--- config.mk ---
export PLATFORM = ihp-sg13g2
export DESIGN_NAME = prog_seq_ctrl
export DESIGN_NICKNAME = d
export VERILOG_FILES = /design/src/rtl/prog_seq_pkg.sv /design/src/rtl/prog_seq_alu.sv /design/src/rtl/prog_seq_ctrl.sv
export SDC_FILE = /design/constraint.sdc
export NUM_CORES = 1
export LEC_CHECK = 0
export BUFFER_PORTS_ARGS = -buffer_cell sg13g2_buf_2
export CAP_MARGIN = 5
export CORE_MARGIN = 25
export CORE_UTILIZATION = 25
export CTS_BUF_LIST = sg13g2_buf_8 sg13g2_buf_16
export CTS_CLUSTER_SIZE = 8
export DETAILED_ROUTE_END_ITERATION = 6
export PLACE_DENSITY = 0.48
export SLEW_MARGIN = 25
export SYNTH_ARGS = -nofsm -noshare
export SYNTH_HDL_FRONTEND = slang
export SYNTH_SLANG_ARGS = --single-unit
--- constraint.sdc ---
create_clock -name clk -period 1.7 [get_ports clk]
set_clock_uncertainty 0.2 [all_clocks]
set_input_delay 0 -clock clk [delete_from_list [all_inputs] [get_ports clk]]
set_output_delay 0 -clock clk [all_outputs]
set_load 0.03 [all_outputs]
--- src/rtl/prog_seq_pkg.sv ---
// Shared opcode encodings and FSM state type for the instruction-ROM sequencer.
package prog_seq_pkg;

  localparam logic [1:0] OP_INC = 2'b00;
  localparam logic [1:0] OP_JNO = 2'b01;
  localparam logic [1:0] OP_HLT = 2'b10;
  localparam logic [1:0] OP_RSV = 2'b11;

  typedef enum logic [1:0] {
    ST_IDLE  = 2'd0,
    ST_FETCH = 2'd1,
    ST_EXEC  = 2'd2,
    ST_HALT  = 2'd3
  } state_e;

endpackage

--- src/rtl/prog_seq_alu.sv ---
// Accumulator incrementer: next value plus carry-out from the top bit.
module prog_seq_alu #(
  parameter int unsigned ACC_W = 4
) (
  input  logic [ACC_W-1:0] acc_in,
  output logic [ACC_W-1:0] acc_out,
  output logic             carry_out
);

  always_comb begin
    {carry_out, acc_out} = {1'b0, acc_in} + (ACC_W+1)'(1);
  end

endmodule

--- src/rtl/prog_seq_ctrl.sv ---
// Fetch/execute sequencer for the 4 x 2-bit instruction ROM with accumulator,
// overflow flag and saturating retired-instruction counter.
module prog_seq_ctrl
  import prog_seq_pkg::*;
#(
  parameter int unsigned ACC_W      = 4,
  parameter int unsigned CNT_W      = 8,
  parameter logic [1:0]  JNO_TARGET = 2'd0
) (
  input  logic             clk,
  input  logic             rst_n,
  input  logic             start,
  output logic             rom_sel1,
  output logic             rom_sel2,
  input  logic             rom_msb,
  input  logic             rom_lsb,
  output logic [1:0]       pc,
  output logic [ACC_W-1:0] acc,
  output logic             ovf,
  output logic             busy,
  output logic             halted,
  output logic [CNT_W-1:0] retired
);

  state_e             state_q, state_d;
  logic [1:0]         pc_q, pc_d;
  logic [1:0]         ir_q, ir_d;
  logic [ACC_W-1:0]   acc_q, acc_d, acc_inc;
  logic               ovf_q, ovf_d, inc_carry;
  logic [CNT_W-1:0]   ret_q, ret_d;

  prog_seq_alu #(.ACC_W(ACC_W)) u_alu (
    .acc_in    (acc_q),
    .acc_out   (acc_inc),
    .carry_out (inc_carry)
  );

  always_ff @(posedge clk or negedge rst_n) begin
    if (!rst_n) begin
      state_q <= ST_IDLE;
      pc_q    <= '0;
      ir_q    <= '0;
      acc_q   <= '0;
      ovf_q   <= 1'b0;
      ret_q   <= '0;
    end else begin
      state_q <= state_d;
      pc_q    <= pc_d;
      ir_q    <= ir_d;
      acc_q   <= acc_d;
      ovf_q   <= ovf_d;
      ret_q   <= ret_d;
    end
  end

  always_comb begin
    state_d = state_q;
    pc_d    = pc_q;
    ir_d    = ir_q;
    acc_d   = acc_q;
    ovf_d   = ovf_q;
    ret_d   = ret_q;
    case (state_q)
      ST_IDLE, ST_HALT: begin
        if (start) begin
          pc_d    = '0;
          acc_d   = '0;
          ovf_d   = 1'b0;
          ret_d   = '0;
          state_d = ST_FETCH;
        end
      end
      ST_FETCH: begin
        ir_d    = {rom_msb, rom_lsb};
        state_d = ST_EXEC;
      end
      ST_EXEC: begin
        ret_d   = (ret_q == '1) ? ret_q : ret_q + CNT_W'(1);
        state_d = ST_FETCH;
        case (ir_q)
          OP_INC: begin
            acc_d = acc_inc;
            ovf_d = inc_carry;
            pc_d  = pc_q + 2'd1;
          end
          OP_JNO:  pc_d = ovf_q ? pc_q + 2'd1 : JNO_TARGET;
          OP_HLT:  state_d = ST_HALT;
          default: pc_d = pc_q + 2'd1;  // reserved opcode runs as NOP
        endcase
      end
      default: state_d = ST_IDLE;
    endcase
  end

  assign rom_sel1 = pc_q[0];
  assign rom_sel2 = pc_q[1];
  assign pc       = pc_q;
  assign acc      = acc_q;
  assign ovf      = ovf_q;
  assign retired  = ret_q;
  assign busy     = (state_q == ST_FETCH) || (state_q == ST_EXEC);
  assign halted   = (state_q == ST_HALT);

endmodule

==> metrics.txt <==
delay of the slowest critical-path stage 0.24 ns; Synth Cell Area 1900 um^2; Register-to-Register Path Depth 6; Lkg Pwr 0.320 uW; most repeated library cell on the critical path sg13g2_buf_1; critical-path cell list buf_1, nand2b_1, buf_1, a21oi_1, nor2_1, a21o_1; count of warnings emitted by yosys 1; number of synthesized register bits 19; number of buffer cells added on primary ports 23; depth of the CTS H-tree 2; reg-to-reg endpoint retired[1]; startpoint of the worst setup timing path state_q[0]; kind of critical path register to register; number of antenna cells inserted 0; worst setup slack for register-to-register paths 0.39 ns; share of cells above drive strength 1 21.8%; last element of the critical path retired[1]; hold violation count in the final report 0; number of setup buffers added after CTS 0; number of clock sinks seen by CTS 19; portion of the post-synthesis area used by sequential elements 49.0%; number of nets produced by synthesis 113; area added between synthesis and finish 17.3%; Wirelength per Cell 25.5 um; half-perimeter wire length of the detailed placement result 2.82 mm; number of global-route vias before repair 883; kind of path behind the tightest hold check register to register; floorplan die height 137 um; routed vias/inst 5.82; maximum clock rate 763 MHz; data arrival time of the critical path 1.13 ns; Final ANT Viol Nets 0; max_cap viols 0; area of the placeable core 7190 um^2; initial detailed-routing violation count 55; number of nets in the final layout 148; pin count of the biggest net entering global routing 9; Boundary Pins 24; Setup TNS Final 0 ns; final estimated routing congestion in global placement 0.501; Post-Syn Area per Cell 17.6 um^2; pins over their fanout limit 0; final critical-path required period 1.31 ns; number of antenna violations at the first check in global routing 0; maximum resistive drop on vdd 3.83 mV; clock root cell sg13g2_buf_8; final design utilization 31.0%; first-pass GRT wire length 5.71 mm; total length of routed wires 3.62 mm; startpoint of the worst register-to-register path state_q[0]; Final Power 1760 uW; global routing usage summed across all routing layers 2.71%; Post-Syn Instances 108; fin crit share 77.1%; CTS Buffer Depth 2; number of distinct standard cells referenced by the synthesized netlist 24; count of cell instances traversed by the critical path 6; biggest fanout along the worst timing path 8; initial core utilization 26.5%; required arrival time at the worst endpoint 1.52 ns; final setup vio count 0; Max Slew Vio Count 0; kind of cell adding the most delay to the critical path buffers and inverters; outcome completed; CTS clock-pin slew for the worst setup and hold paths 0.03 ns; Power Dens Cells 788 nW/um^2; total buffers and inverters traversed by the critical path 2; post-CTS sizing 0; critical path's slowest cell sg13g2_dfrbpq_1; via count 827; tap cells 0; TritonCTS clock tree done; Die X 137 um; Worst Setup End Kind register; worst max-slew margin expressed relative to the limit 90.3%; post-layout worst setup margin 0.389 ns; Critical Path Start Type register; pre-CTS WS 0.413 ns; total grt overflow 0; first drt pass iteration count 4; worst hold slack across all endpoints 0.110 ns; clock buffers created by TritonCTS 5; source-to-sink clock delay at the later pin of the worst-skew pair 0.14 ns; number of inserted filler cells in the final layout 487; Die Footprint 18800 um^2; slew of the pin with the lowest slew margin 0.244 ns; total DRC errors in the routed layout 0; unrepaired setup endpoints after global routing false; cell row count 22
## registers in the layout, summed over array words and instances (netlist names)
| signal | cells |
|---|---|
| ir_q | 2 |
| retired | 8 |
| ovf | 1 |
| state_q | 2 |
| acc | 4 |
| pc | 2 |
## layout make-up
type	count	area, um^2	share of cell area, %
Clock buffer	5	118	5.29
Inverter	7	38.1	1.71
Timing Repair Buffer	33	318	14.2
Sequential cell	19	931	41.7
Multi-Input combinational cell	77	820	36.8
Clock inverter	1	5.44	0.244
## kinds of logic after synthesis
logic type             synth area share [%]
AND/OR/NAND/NOR                        19.6
AO/OA/AOI/OAI                          12.5
buffers and inverters                  7.92
flip-flops                             49.0
XOR/XNOR                               6.11
multiplexers                           4.96
## report_power, final
part / switching, uW / total (uW) / internal (uW)
logic: 328 / 584 / 256
registers: 82.1 / 838 / 756
clock network: 116 / 335 / 218
## repair_timing
item                                    CTS  global route
hold buffers                              4             0
endpoints found under the hold margin     9             0
endpoints found under the setup margin    0             0
## cell usage in the layout (no fill, tap or decap), drive strengths merged
| master | count |
|---|---|
| buf | 34 |
| dfrbpq | 19 |
| o21ai | 10 |
| nor2 | 9 |
| inv | 8 |
| nand3 | 6 |
| nand2b | 5 |
| nand2 | 5 |
| a21o | 5 |
| mux2 | 5 |
| xnor2 | 4 |
| and2 | 4 |
| xor2 | 4 |
| a21oi | 4 |
| dlygate4sd3 | 4 |
| nor2b | 4 |
| a22oi | 3 |
| and4 | 2 |
| nand3b | 2 |
| nand4 | 2 |
| nor3 | 2 |
| a221oi | 1 |
## routing by layer
metal	wire length (um)	up-vias	global-route usage, %
Metal5	0	-	0
Metal4	0	0	0
Metal3	1700	0	4.62
Metal2	1910	372	6.42
Metal1	-	455	-
## worst reg2reg max path: stages, from the launching register on
cell and delay [ns]:
sg13g2_dfrbpq_1 0.24, sg13g2_buf_1 0.14, sg13g2_nand2b_1 0.11, sg13g2_buf_1 0.16, sg13g2_a21oi_1 0.08, sg13g2_nor2_1 0.13, sg13g2_a21o_1 0.14
## cells in the mapped netlist
cell type,count,area share [%]
sg13g2_and4_1,2,1.5
sg13g2_a22oi_1,3,1.7
sg13g2_mux2_2,2,2.1
sg13g2_buf_16,2,4.8
sg13g2_nand2_1,5,1.9
sg13g2_nor3_1,2,0.95
sg13g2_a21o_1,5,3.3
sg13g2_nand3b_1,2,1.3
sg13g2_a221oi_1,1,0.76
sg13g2_nor2_1,9,3.4
sg13g2_and2_1,4,1.9
sg13g2_o21ai_1,10,4.8
sg13g2_nor2b_2,1,0.67
sg13g2_nand2b_1,5,2.4
sg13g2_xnor2_1,4,3.1
sg13g2_xor2_1,4,3.1
sg13g2_dfrbpq_1,19,49
sg13g2_nand4_1,2,1.1
sg13g2_mux2_1,3,2.9
sg13g2_nor2b_1,3,1.4
sg13g2_inv_1,7,2.0
sg13g2_buf_1,3,1.1
sg13g2_a21oi_1,4,1.9
sg13g2_nand3_1,6,2.9
## worst min-delay path by stage
stage / startpoint / to / slack (ns) / depth (start not counted)
CTS: ovf / ovf / 0.12 / 2
floorplan: rst_n / acc[0] / -0.10 / 0
finish: ovf / ovf / 0.11 / 2
global route: ovf / ovf / 0.14 / 2
detailed placement: rst_n / acc[0] / -0.005 / 1
global placement: rom_lsb / ir_q[0] / -0.005 / 2
## metrics by stage
| step | instances | instance area, um^2 |
|---|---|---|
| finish | 142 | 2230 |
| global route | 142 | 2230 |
| CTS | 142 | 2230 |
| detailed placement | 132 | 2040 |
| global placement | 132 | 2040 |
| floorplan | 108 | 1900 |
(Power assumes the default switching activity.)
